--- src/rtl/fmdll_pkg.sv ---
`default_nettype none
// ============================================================================
//  Module   : fmdll_pkg
//  Purpose  : Shared constants, state encoding and helper functions for the
//             FMDLL delay-code controller and its window counter.
//  Revision : 1.0  initial release
// ============================================================================
package fmdll_pkg;

    localparam int             QW       = 10;
    localparam int             BW       = 4;      // width of the SAR bit index
    localparam logic [QW-1:0]  SAR_INIT = 10'd512;
    localparam logic [QW-1:0]  Q_MAX    = 10'd1023;

    typedef enum logic [0:0] {
        ST_SAR   = 1'b0,
        ST_TRACK = 1'b1
    } state_t;

    // Window count clamp: a programmed 0 behaves as 1.
    function automatic logic [3:0] win_eff(input logic [3:0] v);
        return (v == 4'd0) ? 4'd1 : v;
    endfunction

    function automatic logic [QW-1:0] onehot(input logic [BW-1:0] idx);
        return {{(QW-1){1'b0}}, 1'b1} << idx;
    endfunction

    function automatic logic [QW-1:0] sat_inc(input logic [QW-1:0] v);
        return (v == Q_MAX) ? v : v + {{(QW-1){1'b0}}, 1'b1};
    endfunction

    function automatic logic [QW-1:0] sat_dec(input logic [QW-1:0] v);
        return (v == '0) ? v : v - {{(QW-1){1'b0}}, 1'b1};
    endfunction

endpackage
`default_nettype wire

--- src/rtl/dll_window_cnt.sv ---
`default_nettype none
// ============================================================================
//  Module   : dll_window_cnt
//  Purpose  : Nested M/N measurement-window counters for the FMDLL loop.
//  Ports    : clk, rst        - clock, synchronous active-high reset
//             m, n            - programmed outer/inner counts (0 acts as 1)
//             m_cnt, n_cnt    - counters, ranges 1..M_eff and 1..N_eff
//             win_end         - last cycle of a window (combinational)
//             eval            - registered strobe, one cycle after win_end
//  Revision : 1.0  initial release
// ============================================================================
module dll_window_cnt
    import fmdll_pkg::*;
(
    input  logic       clk,
    input  logic       rst,
    input  logic [1:0] m,
    input  logic [3:0] n,
    output logic [1:0] m_cnt,
    output logic [3:0] n_cnt,
    output logic       win_end,
    output logic       eval
);

    logic [3:0] m_eff;
    logic [3:0] n_eff;
    logic [3:0] m_cnt_x;
    logic       n_wrap;

    assign m_eff   = win_eff({2'b00, m});
    assign n_eff   = win_eff(n);
    assign m_cnt_x = {2'b00, m_cnt};

    // ">=" rather than "==" so a counter left above a newly lowered limit
    // wraps to 1 on the very next cycle.
    assign n_wrap  = (n_cnt >= n_eff);
    assign win_end = (m_cnt_x == m_eff) && (n_cnt == n_eff);

    always_ff @(posedge clk) begin
        if (rst) begin
            m_cnt <= 2'd1;
            n_cnt <= 4'd1;
            eval  <= 1'b0;
        end else begin
            n_cnt <= n_wrap ? 4'd1 : n_cnt + 4'd1;
            if (m_cnt_x > m_eff) begin
                m_cnt <= 2'd1;
            end else if (n_wrap) begin
                m_cnt <= (m_cnt_x >= m_eff) ? 2'd1 : m_cnt + 2'd1;
            end
            eval <= win_end;
        end
    end

endmodule
`default_nettype wire

--- src/rtl/dll_code_ctrl.sv ---
`default_nettype none
// ============================================================================
//  Module   : dll_code_ctrl
//  Purpose  : FMDLL delay-code controller. 10-step SAR search on the phase
//             detector decision, then +/-1 tracking with lock detection.
//  Ports    : clk_ext, Reset_CTRL - clock, synchronous active-high reset
//             M, N                - window counts (0 acts as 1)
//             COMP                - registered PD decision (1 = increase)
//             M_counter, N_counter- window counters for the PD
//             Q, Q_next           - applied code, code applied on COMP=1
//             sar_done, lock      - tracking entered, tracking locked
//  Revision : 1.0  initial release
// ============================================================================
module dll_code_ctrl #(
    parameter int              QW       = 10,
    parameter logic [QW-1:0]   SAR_INIT = 10'd512
) (
    input  logic          clk_ext,
    input  logic          Reset_CTRL,
    input  logic [1:0]    M,
    input  logic [3:0]    N,
    input  logic          COMP,
    output logic [1:0]    M_counter,
    output logic [3:0]    N_counter,
    output logic [QW-1:0] Q,
    output logic [QW-1:0] Q_next,
    output logic          sar_done,
    output logic          lock
);
    import fmdll_pkg::*;

    logic          eval;
    logic          win_end_unused;   // eval already carries the window timing

    state_t        state;
    logic [3:0]    bit_idx;
    logic          settle;           // discard the next eval (Q just moved)
    logic          hist_valid;
    logic          prev_dec;
    logic [2:0]    alt_cnt;          // length of current alternating run, sat 4

    logic [QW-1:0] sar_trial;
    logic [QW-1:0] sar_q_d;
    logic [QW-1:0] sar_qn_d;
    logic [QW-1:0] trk_q_d;
    logic [QW-1:0] trk_qn_d;

    dll_window_cnt u_win (
        .clk     (clk_ext),
        .rst     (Reset_CTRL),
        .m       (M),
        .n       (N),
        .m_cnt   (M_counter),
        .n_cnt   (N_counter),
        .win_end (win_end_unused),
        .eval    (eval)
    );

    // Next code / look-ahead for both modes. Q_next is registered together
    // with Q, so it is derived from the code that Q is about to take.
    always_comb begin
        sar_trial = COMP ? Q : (Q & ~onehot(bit_idx));
        sar_q_d   = (bit_idx != 4'd0) ? (sar_trial | onehot(bit_idx - 4'd1)) : sar_trial;
        if (bit_idx >= 4'd2) begin
            sar_qn_d = sar_q_d | onehot(bit_idx - 4'd2);
        end else if (bit_idx == 4'd1) begin
            sar_qn_d = sar_q_d;              // last bit pending: PD frozen
        end else begin
            sar_qn_d = sat_inc(sar_q_d);     // entering tracking
        end
        trk_q_d  = COMP ? sat_inc(Q) : sat_dec(Q);
        trk_qn_d = sat_inc(trk_q_d);
    end

    always_ff @(posedge clk_ext) begin
        if (Reset_CTRL) begin
            state      <= ST_SAR;
            bit_idx    <= 4'd9;
            settle     <= 1'b1;
            Q          <= SAR_INIT;
            Q_next     <= SAR_INIT | (SAR_INIT >> 1);
            sar_done   <= 1'b0;
            lock       <= 1'b0;
            hist_valid <= 1'b0;
            prev_dec   <= 1'b0;
            alt_cnt    <= 3'd0;
        end else if (eval) begin
            if (settle) begin
                settle <= 1'b0;
            end else begin
                case (state)
                    ST_SAR: begin
                        Q      <= sar_q_d;
                        Q_next <= sar_qn_d;
                        settle <= (sar_q_d != Q);
                        if (bit_idx == 4'd0) begin
                            state      <= ST_TRACK;
                            sar_done   <= 1'b1;
                            hist_valid <= 1'b0;
                            alt_cnt    <= 3'd0;
                            lock       <= 1'b0;
                        end else begin
                            bit_idx <= bit_idx - 4'd1;
                        end
                    end
                    ST_TRACK: begin
                        Q      <= trk_q_d;
                        Q_next <= trk_qn_d;
                        // A saturated step leaves Q alone and needs no settle.
                        settle <= (trk_q_d != Q);
                        prev_dec <= COMP;
                        if (!hist_valid) begin
                            hist_valid <= 1'b1;
                            alt_cnt    <= 3'd1;
                        end else if (COMP != prev_dec) begin
                            if (alt_cnt >= 3'd3) begin
                                lock <= 1'b1;
                            end
                            if (alt_cnt < 3'd4) begin
                                alt_cnt <= alt_cnt + 3'd1;
                            end
                        end else begin
                            alt_cnt <= 3'd1;
                            lock    <= 1'b0;
                        end
                    end
                    default: state <= ST_SAR;
                endcase
            end
        end
    end

endmodule
`default_nettype wire

--- config.mk ---
export PLATFORM = ihp-sg13g2
export DESIGN_NAME = dll_code_ctrl
export DESIGN_NICKNAME = d
export VERILOG_FILES = /design/src/rtl/fmdll_pkg.sv /design/src/rtl/dll_window_cnt.sv /design/src/rtl/dll_code_ctrl.sv
export SDC_FILE = /design/constraint.sdc
export NUM_CORES = 1
export LEC_CHECK = 0
export BUFFER_PORTS_ARGS = -buffer_cell sg13g2_buf_2
export CAP_MARGIN = 20
export CORE_AREA = 18 18 146 137
export CTS_CLUSTER_SIZE = 5
export DETAILED_ROUTE_END_ITERATION = 10
export DIE_AREA = 0 0 164 155
export GPL_TIMING_DRIVEN = 1
export PLACE_DENSITY = 0.71
export SLEW_MARGIN = 20
export SYNTH_ARGS = -nofsm -noshare
export SYNTH_HDL_FRONTEND = slang
export SYNTH_HIERARCHICAL = 1
export SYNTH_SLANG_ARGS = --single-unit
--- constraint.sdc ---
create_clock -name clk_ext -period 1.6 [get_ports clk_ext]
set_input_delay 0.32 -clock clk_ext [delete_from_list [all_inputs] [get_ports clk_ext]]
set_output_delay 0.32 -clock clk_ext [all_outputs]
set_load 0.01 [all_outputs]
==> results of run 1 <==
[layer usage]
layer	routed length (um)	share of wire (%)	track usage, %	vias to the layer above
Metal3	8110	44	15.5	289
Metal1	-	-	-	2419
Metal2	8840	48	24.3	2236
Metal4	1420	7.7	0.323	10
Metal5	99	0.54	0	-
[what timing repair did]
item,in CTS,in global routing
endpoints found under the setup margin,12,16
gates resized for setup,22,18
setup buffers,20,9
pin swaps,18,14
[registers in the layout, indices dropped and copies added (netlist names)]
name	cells
state	1
u_win/eval	1
sar_done	1
Q	10
alt_cnt	3
u_win/m_cnt	2
hist_valid	1
bit_idx	4
Q_next	10
u_win/n_cnt	4
settle	1
prev_dec	1
lock	1
[where the power goes]
group / internal, mW / total, mW / switching (mW)
logic: 0.106 / 0.232 / 0.127
clock network: 0.256 / 0.528 / 0.272
registers: 1.36 / 1.39 / 0.0289
[final cells by class]
type | count | area, um^2
sequential | 40 | 1980
inverter | 21 | 116
tie | 40 | 290
multi-input combinational | 441 | 4430
fill | 870 | 5990
timing repair buffer | 233 | 1980
clock buffer | 16 | 181
[critical path, delay by kind of cell (launching register included)]
kind / cells / cell delay, ps
flip-flops: 1 / 220
AO/OA/AOI/OAI: 3 / 460
XOR/XNOR: 1 / 140
AND/OR/NAND/NOR: 4 / 490
buffers and inverters: 2 / 250
[metrics by stage]
stage                     util (%)  power (mW)  setup slack [ps]  setup TNS [ps]  instance area, um^2
final                         60.0        2.15              -107            -729                 8970
after global routing          60.0        2.24              -205           -2000                 8970
after CTS                     58.7        2.16             -79.1            -353                 8780
after detailed placement      55.8        1.63              -200           -1940                 8360
after global placement        55.8        1.62              -194           -1500                 8360
after floorplan                  -        1.55              -152            -792                 7250
[worst paths after layout]
kind	start	end	slack (ps)	depth (start not counted)
setup / recovery	bit_idx[2]	Q_next[5]	-110	10
hold reg to reg	sar_done	sar_done	300	2
hold / removal	sar_done	sar_done	300	2
setup reg to reg	bit_idx[2]	Q_next[5]	-110	10
==> summary.txt, run 1 <==
Floorplan
  – I/O pin cnt: 37
  – Row Count: 31
  – Tap Count: 0
  – Core area: 15,000 um^2
  – Starting Density: 46.3%
  – Die Width: 164 um
  – Die ar.: 25,400 um^2
  – Die Span Y: 155 um

Critical path
  – CP max stage cell: dfrbpq_2
  – Crit path launch type: register
  – Crit path kind: reg -> reg
  – Worst EP required: 1700 ps
  – Worst-path cell chain: buf_2, nor2_1, a21oi_1, a221oi_1, buf_2, nand3_1, xor2_1, a221oi_1, nor3_1, nor3_1
  – Worst EP arrival: 1800 ps
  – Critical Path Sink Type: register
  – Crit-path max cell delay: 220 ps
  – CP Max Fanout: 7

STA
  – Unrepaired setup endpoints after global routing: yes
  – Slew HR: 86.7%
  – Final hold vios: 0
  – Worst slew pin tran: 334 ps
  – Max-fanout violation count: 0
  – FMAX: 586 MHz
  – Period utilisation layout: 107%
  – Setup WS post-layout: -107 ps
  – Final setup violation count: 11
  – Skew final: 16.5 ps
  – Final Max Tran Viols: 0
  – Worst hold slack: 296 ps
  – Min Tclk post-route: 1710 ps

Global routing
  – Global-route wire length before repair: 28,800 um
  – Pin count of the biggest net entering global routing: 9
  – All-Layer GR Usage: 9.80%
  – Gr ovfl total: 0
  – Number of global-route vias before repair: 4,672
  – Initial antenna violation count: 0

Drt
  – Drt drc: 0
  – Number of DRC markers in iteration 0: 486
  – Via Count: 4,954
  – Pre-Repair DR Iteration Count: 5
  – Routed WL: 18,500 um
  – WL per Instance: 23.3 um
  – Final ANT Viol Nets: 0
  – DR vias/cell: 6.26

Clock tree
  – CTS Sinks: 40
  – Hold Buf Count CTS: 0
  – Reg clk slew, reported paths: 60 ps
  – H-tree depth: 3
  – Clock tree buffer depth: 2
  – Worst skew pair latency: 250 ps
  – Root buf cell: buf_4
  – Total CTS buffers: 9
  – CTS tree: built

Placed design
  – RD Place Congestion: 0.562
  – Placed cell count: 746
  – IO buf count: 36
  – Post-DP HPWL: 14,400 um

Cells and area
  – N_diodes: 0
  – Fraction of layout cells with a size suffix above 1: 15.8%
  – Layout area overhead: 29.5%
  – NumNets Final: 795
  – Most common cell after layout, fill and taps aside: buf_1
  – Most frequent cells in the layout: 154 x buf_1, 73 x buf_2, 62 x a21oi_1
  – Non-Filler Instances: 791

Status
  – Violated checks: setup timing
  – Status: finished with violations

Yosys
  – Cell count after synthesis: 560
  – Synth warn: 4
  – Syn Std Cell Area: 6930 um^2
  – Average size of a mapped cell: 12.4 um^2

Pwr
  – P per Cell Area: 240 nW/um^2
  – Worst vdd ir: 3.60 mV
  – Leak: 411 nW

Job
  – # Max-Cap Violations: 0

Hold path
  – Hold Crit Class: reg -> reg
Note: power is estimated with default switching activity, not from simulation.
==> run 2: changes to the inputs <==
--- a/config.mk
+++ b/config.mk
@@ -7,12 +7,12 @@
 export LEC_CHECK = 0
 export BUFFER_PORTS_ARGS = -buffer_cell sg13g2_buf_2
 export CAP_MARGIN = 20
-export CORE_AREA = 18 18 146 137
+export CORE_AREA = 18 18 137 128
 export CTS_CLUSTER_SIZE = 5
 export DETAILED_ROUTE_END_ITERATION = 10
-export DIE_AREA = 0 0 164 155
+export DIE_AREA = 0 0 155 146
 export GPL_TIMING_DRIVEN = 1
-export PLACE_DENSITY = 0.71
+export PLACE_DENSITY = 0.81
 export SLEW_MARGIN = 20
 export SYNTH_ARGS = -nofsm -noshare
 export SYNTH_HDL_FRONTEND = slang
==> run 2 against run 1 <==
Compared with the run above: the run still ends with setup timing unresolved; power barely moved; worst setup slack got worse by 10 ps; via count rose by 1.6%; cell count rose by 1.4%; clock skew fell by 1.9 ps; register-to-register slack barely moved; sequential share of layout area fell by 0.30 points; critical path type unchanged; critical endpoint is now Q_next[4]; largest cell class unchanged.
==> summary.txt, run 2 (synthesized netlist as in run 1, its figures left out) <==
Status
  – Status: finished with violations
  – Violated checks: setup timing

Floorplan
  – Die ar.: 22,600 um^2 (-11%)
  – Die Width: 155 um (-5.5%)
  – Tap Count: 0 (unchanged)
  – Core area: 12,500 um^2 (-16%)
  – Die Span Y: 146 um (-5.8%)
  – Row Count: 28 (-9.7%)
  – I/O pin cnt: 37 (unchanged)
  – Starting Density: 55.2% (+8.9 points)

STA
  – Final hold vios: 0 (unchanged)
  – Setup WS post-layout: -117 ps (-10.2 ps)
  – Unrepaired setup endpoints after global routing: yes
  – FMAX: 582 MHz (-0.59%)
  – Final setup violation count: 11 (unchanged)
  – Period utilisation layout: 107% (+0.63 points)
  – Final Max Tran Viols: 0 (unchanged)
  – Min Tclk post-route: 1720 ps (+10.2 ps)
  – Skew final: 14.6 ps (-1.86 ps)
  – Slew HR: 89.0% (+2.3 points)
  – Max-fanout violation count: 0 (unchanged)
  – Worst slew pin tran: 277 ps (-57.8 ps)

Clock tree
  – CTS Sinks: 40 (unchanged)
  – Reg clk slew, reported paths: 50 ps (about the same)
  – Root buf cell: buf_4
  – CTS tree: built
  – Worst skew pair latency: 250 ps (about the same)
  – H-tree depth: 3 (unchanged)
  – Hold Buf Count CTS: 0 (unchanged)
  – Total CTS buffers: 9 (unchanged)
  – Clock tree buffer depth: 2 (unchanged)

Drt
  – Via Count: 5,033 (+1.6%)
  – WL per Instance: 23.7 um (+1.7%)
  – Drt drc: 0 (unchanged)
  – Number of DRC markers in iteration 0: 499 (+2.7%)
  – DR WL Metal3: 8170 um (+0.79%)
  – Routed WL: 19,000 um (+3.1%)
  – Wire length on Metal4: 1720 um (+21%)
  – Wire length on Metal2: 9000 um (+1.8%)
  – Pre-Repair DR Iteration Count: 4 (-1)
  – DR vias/cell: 6.28 (+0.20%)
  – Final ANT Viol Nets: 0 (unchanged)

Critical path
  – Worst EP required: 1700 ps (about the same)
  – CP max stage cell: dfrbpq_2
  – FF-to-FF Start: Q[3]
  – Crit path max-delay family: compound AO/OA/AOI/OAI gates
  – Crit-path max cell delay: 210 ps (about the same)
  – CP bufs+invs: 5 (+3)
  – CP Max Fanout: 5 (-2)
  – Critical path origin: Q[3]
  – Crit path kind: reg -> reg
  – Crit path launch type: register
  – Critical Path Sink Type: register
  – Worst-path cell chain: buf_1, buf_1, or4_1, a21o_1, a21o_1, o21ai_1, nand4_1, buf_4, o21ai_1, buf_2, inv_2, a221oi_1
  – Worst EP arrival: 1820 ps (+20 ps)
  – Flop2flop setup slack: -120 ps (about the same)

Global routing
  – Initial antenna violation count: 0 (unchanged)
  – Pin count of the biggest net entering global routing: 9 (unchanged)
  – Gr ovfl total: 0 (unchanged)
  – All-Layer GR Usage: 11.3% (+1.5 points)
  – Number of global-route vias before repair: 4,692 (+0.43%)
  – Global-route wire length before repair: 29,500 um (+2.5%)

Cells and area
  – Most common cell after layout, fill and taps aside: buf_1
  – Fraction of layout cells with a size suffix above 1: 17.1% (+1.3 points)
  – Layout area overhead: 31.4%
  – NumNets Final: 806 (+1.4%)
  – Most frequent cells in the layout: 167 x buf_1, 73 x buf_2, 61 x a21oi_1
  – Layout Utilization: 72.5% (+13 points)
  – Non-Filler Instances: 802 (+1.4%)
  – N_diodes: 0 (unchanged)
  – Post-route cell area: 9100 um^2 (+1.5%)
  – Layout fillers: 633 (-27%)
  – Largest regs: Q: 10 flops, Q_next: 10 flops

Placed design
  – IO buf count: 36 (unchanged)
  – RD Place Congestion: 0.560 (-0.34%)
  – Placed Area: 8390 um^2 (+0.39%)
  – Placed cell count: 751 (+0.67%)
  – Post-DP HPWL: 14,400 um (about the same)
  – Pre-CTS setup slack: -256 ps (-56.1 ps)

Pwr
  – Leak: 261 nW (-36%)
  – Final Power: 2.15 mW (about the same)
  – P per Cell Area: 236 nW/um^2 (-1.4%)
  – Worst vdd ir: 4.50 mV (+25%)

Hold path
  – Hold Crit Class: reg -> reg
  – Hold path startpoint: sar_done

Job
  – # Max-Cap Violations: 0 (unchanged)
[run 2: cell types whose count changed in the layout (fill, tap and decap cells not counted), sizes merged]
cell and delta:
buf +11
[run 2: final timing paths]
| kind | endpoint | depth (start not counted) |
|---|---|---|
| setup / recovery | Q_next[4] | 12 |
| hold / removal | sar_done | 2 |
| setup reg to reg | Q_next[4] | 12 |
| hold reg to reg | sar_done | 2 |
[run 2: cell type report]
class,count,area (um^2),share of cell area (%)
Timing Repair Buffer,244,2040,22.4
Multi-Input combinational cell,441,4500,49.4
Sequential cell,40,1980,21.7
Clock buffer,16,181,1.99
Inverter,21,118,1.30
Tie cell,40,290,3.19
[run 2: metal layers]
metal / vias to the layer above / track usage (%) / share of wire [%]
Metal1: 2435 / - / -
Metal2: 2263 / 28.6 / 47
Metal3: 324 / 17.1 / 43
Metal4: 11 / 0.401 / 9.0
Metal5: - / 0.205 / 0.76
[run 2: timing repair]
action                     4_1_cts  5_1_grt
setup buffers                   16       20
hold endpoints to repair         0        0
setup endpoints to repair       16       18
resized for setup               30       29
pin swaps                       20       30
[run 2: per-stage QoR]
step                setup TNS [ps]  hold WS (ps)
detailed placement           -2240           279
global route                 -2060           296
floorplan                     -792           287
finish                        -907           298
global placement             -1280           271
CTS                           -117           293
[run 2: worst reg2reg max path, stage by stage, from the launching register on]
cell,delay [ps]
dfrbpq_2,210
buf_1,80
buf_1,80
or4_1,170
a21o_1,120
a21o_1,120
o21ai_1,130
nand4_1,160
buf_4,130
o21ai_1,90
buf_2,140
inv_2,40
a221oi_1,130
[run 2: where the power goes]
part / switching, mW / internal (mW)
registers: 0.0298 / 1.36
clock network: 0.271 / 0.256
logic: 0.128 / 0.106
==> run 3: changes to the inputs <==
--- a/config.mk
+++ b/config.mk
@@ -5,14 +5,15 @@
 export SDC_FILE = /design/constraint.sdc
 export NUM_CORES = 1
 export LEC_CHECK = 0
+export ABC_CLOCK_PERIOD_IN_PS = 1600
 export BUFFER_PORTS_ARGS = -buffer_cell sg13g2_buf_2
 export CAP_MARGIN = 20
-export CORE_AREA = 18 18 137 128
+export CORE_AREA = 18 18 168 156
 export CTS_CLUSTER_SIZE = 5
 export DETAILED_ROUTE_END_ITERATION = 10
-export DIE_AREA = 0 0 155 146
+export DIE_AREA = 0 0 186 174
 export GPL_TIMING_DRIVEN = 1
-export PLACE_DENSITY = 0.81
+export PLACE_DENSITY = 0.56
 export SLEW_MARGIN = 20
 export SYNTH_ARGS = -nofsm -noshare
 export SYNTH_HDL_FRONTEND = slang
==> run 3 against run 2 <==
Compared with the run above: the run still ends with setup timing unresolved; global-route usage is 3.2 points lower; sequential power hardly changed; cell area is 2.6% higher; register-to-register slack better by 30 ps; clock-buffer cell count stayed put; clock power is 44% higher; fmax is 1.8% higher; routed wire length is 3.3% higher; clock skew is 6.4 ps lower; power is 11% higher; worst hold slack worse by 3.6 ps; via count is 3.7% lower; critical path type unchanged; largest cell class unchanged.
==> summary.txt, run 3 (synthesized netlist as in run 1, its figures left out) <==
Status
  – Status: finished with violations
  – Violated checks: setup timing

Drt
  – Final ANT Viol Nets: 0 (unchanged)
  – Wire length on Metal4: 974 um (-43%)
  – DR WL Metal3: 8930 um (+9.2%)
  – Number of DRC markers in iteration 0: 320 (-36%)
  – WL per Instance: 24.1 um (+1.6%)
  – Routed WL: 19,700 um (+3.3%)
  – Wire length on Metal2: 9750 um (+8.4%)
  – Drt drc: 0 (unchanged)
  – Pre-Repair DR Iteration Count: 4 (unchanged)
  – DR vias/cell: 5.94 (-5.3%)
  – Via Count: 4,845 (-3.7%)

Floorplan
  – Starting Density: 34.0% (-21 points)
  – I/O pin cnt: 37 (unchanged)
  – Core area: 20,400 um^2 (+62%)
  – Row Count: 36 (+29%)
  – Die ar.: 32,400 um^2 (+43%)
  – Tap Count: 0 (unchanged)
  – Die Width: 186 um (+20%)
  – Die Span Y: 174 um (+19%)

STA
  – Final setup violation count: 11 (unchanged)
  – Final setup TNS: -549 ps (+358 ps)
  – Skew final: 8.22 ps (-6.39 ps)
  – Min Tclk post-route: 1690 ps (-29.9 ps)
  – Final hold vios: 0 (unchanged)
  – FMAX: 593 MHz (+1.8%)
  – Unrepaired setup endpoints after global routing: yes
  – Slew HR: 88.6% (-0.35 points)
  – Period utilisation layout: 105% (-1.9 points)
  – Max-fanout violation count: 0 (unchanged)
  – Worst slew pin tran: 285 ps (+8.71 ps)
  – Final Max Tran Viols: 0 (unchanged)
  – Setup WS post-layout: -86.9 ps (+29.9 ps)

Cells and area
  – Layout Utilization: 45.8% (-27 points)
  – Post-route cell area: 9340 um^2 (+2.6%)
  – Largest regs: Q: 10 flops, Q_next: 10 flops
  – Layout area overhead: 34.8%
  – Layout fillers: 1,315 (+110%)
  – Most frequent cells in the layout: 176 x buf_1, 74 x buf_2, 58 x a21oi_1
  – N_diodes: 0 (unchanged)
  – Register area: 1980 um^2 (about the same)
  – Non-Filler Instances: 815 (+1.6%)
  – Multi-input logic area: 4510 um^2 (+0.28%)
  – Most common cell after layout, fill and taps aside: buf_1
  – Fraction of layout cells with a size suffix above 1: 17.8% (+0.71 points)
  – NumNets Final: 819 (+1.6%)

Job
  – # Max-Cap Violations: 0 (unchanged)

Pwr
  – Clock share of power: 31.7% (+7.2 points)
  – P per Cell Area: 256 nW/um^2 (+8.5%)
  – Sequential power share: 58.3% (-6.3 points)
  – Worst vdd ir: 4.76 mV (+5.9%)
  – Leak: 725 nW (+180%)
  – Gate power share: 10.0% (-0.9 points)
  – Pint: 1.94 mW (+12%)
  – Switching Share: 19.1% (-0.84 points)
  – Psw: 458 uW (+6.6%)

Critical path
  – Crit path launch type: register
  – CP bufs+invs: 4 (-1)
  – Setup crit end: Q_next[0]
  – Crit path kind: reg -> reg
  – Flop2flop setup slack: -90 ps (+30 ps)
  – Crit-path max cell delay: 230 ps (+20 ps)
  – FF-to-FF Start: Q[3]
  – Worst EP arrival: 1720 ps (-100 ps)
  – Critical path origin: Q[3]
  – CP Max Fanout: 5 (unchanged)
  – Critical Path Sink Type: register
  – R2r worst-path depth: 12 (unchanged)
  – Worst EP required: 1630 ps (-70 ps)
  – Crit path max-delay family: simple AND/OR/NAND/NOR gates
  – CP max stage cell: and4_2
  – Reg2reg end: Q_next[0]
  – Crit. path cell count: 12 (unchanged)
  – Worst-path cell chain: and4_2, and2_2, nand4_1, buf_1, buf_8, nand2_2, nand4_1, buf_2, o21ai_1, buf_2, nor3_2, nor4_2

Clock tree
  – Root buf cell: buf_8
  – H-tree depth: 3 (unchanged)
  – CTS tree: built
  – Hold Buf Count CTS: 0 (unchanged)
  – Total CTS buffers: 9 (unchanged)
  – CTS Sinks: 40 (unchanged)
  – Reg clk slew, reported paths: 40 ps (about the same)
  – Worst skew pair latency: 180 ps (-70 ps)
  – Clock tree buffer depth: 2 (unchanged)

Placed design
  – IO buf count: 36 (unchanged)
  – Post-DP HPWL: 15,500 um (+7.6%)
  – Pre-CTS setup slack: -230 ps (+26.8 ps)
  – RD Place Congestion: 0.507 (-9.4%)
  – Placed cell count: 761 (+1.3%)
  – Placed Area: 8460 um^2 (+0.87%)

Global routing
  – Gr ovfl total: 0 (unchanged)
  – All-Layer GR Usage: 8.05% (-3.2 points)
  – Pin count of the biggest net entering global routing: 9 (unchanged)
  – Initial antenna violation count: 0 (unchanged)
  – Number of global-route vias before repair: 4,764 (+1.5%)
  – Global-route wire length before repair: 30,300 um (+2.7%)

Hold path
  – Hold Crit Class: reg -> reg
run 3: changes by cell type in the layout (fill, tap and decap cells not counted), moves of 3 or more:
cell     before  now
a21oi_1      61   58
buf_4        14    5
a21oi_2       5    8
buf_1       167  176
buf_8         6   18
run 3: cell type report:
cell class                      instances  share of cell area [%]
Multi-Input combinational cell        441                    48.3
Timing Repair Buffer                  257                    23.4
Sequential cell                        40                    21.2
Tie cell                               40                    3.11
Clock buffer                           16                    2.82
Inverter                               21                    1.24
run 3: worst register-to-register path, delay by kind of cell, from the launching register on:
kind	cells	stage delay (ps)
AO/OA/AOI/OAI	1	90
buffers and inverters	4	450
flip-flops	1	210
AND/OR/NAND/NOR	7	800
run 3: worst min path at each step:
stage                     slack (ps)  depth (start not counted)       end      from
after CTS                        290                          2  sar_done  sar_done
final                            290                          2  sar_done  sar_done
after global routing             300                          2  sar_done  sar_done
after floorplan                  290                          2  sar_done  sar_done
after detailed placement         280                          2  sar_done  sar_done
after global placement           270                          2  sar_done  sar_done
run 3: stage by stage:
stage	power, mW	hold slack [ps]
after global routing	2.50	304
final	2.39	295
after global placement	1.62	274
after detailed placement	1.63	283
after floorplan	1.55	287
after CTS	2.41	291
run 3: power groups by stage:
| stage | sequential, mW | clock [mW] | combinational [mW] |
|---|---|---|---|
| after floorplan | 1.40 | 0 | 0.147 |
| after detailed placement | 1.41 | 0 | 0.223 |
| after CTS | 1.40 | 0.791 | 0.228 |
| after global routing | 1.40 | 0.840 | 0.264 |
| after global placement | 1.41 | 0 | 0.218 |
| final | 1.40 | 0.760 | 0.239 |
run 3: layer usage:
| layer | track usage, % | share of wire (%) |
|---|---|---|
| Metal5 | 0 | 0.025 |
| Metal3 | 13.4 | 45 |
| Metal4 | 0.108 | 5.0 |
| Metal2 | 19.2 | 50 |
run 3: repair_timing:
item | in CTS | in global routing
endpoints found under the hold margin | 0 | 0
pin swaps | 17 | 45
setup buffers | 16 | 27
resized for setup | 21 | 49
setup endpoints to repair | 14 | 18
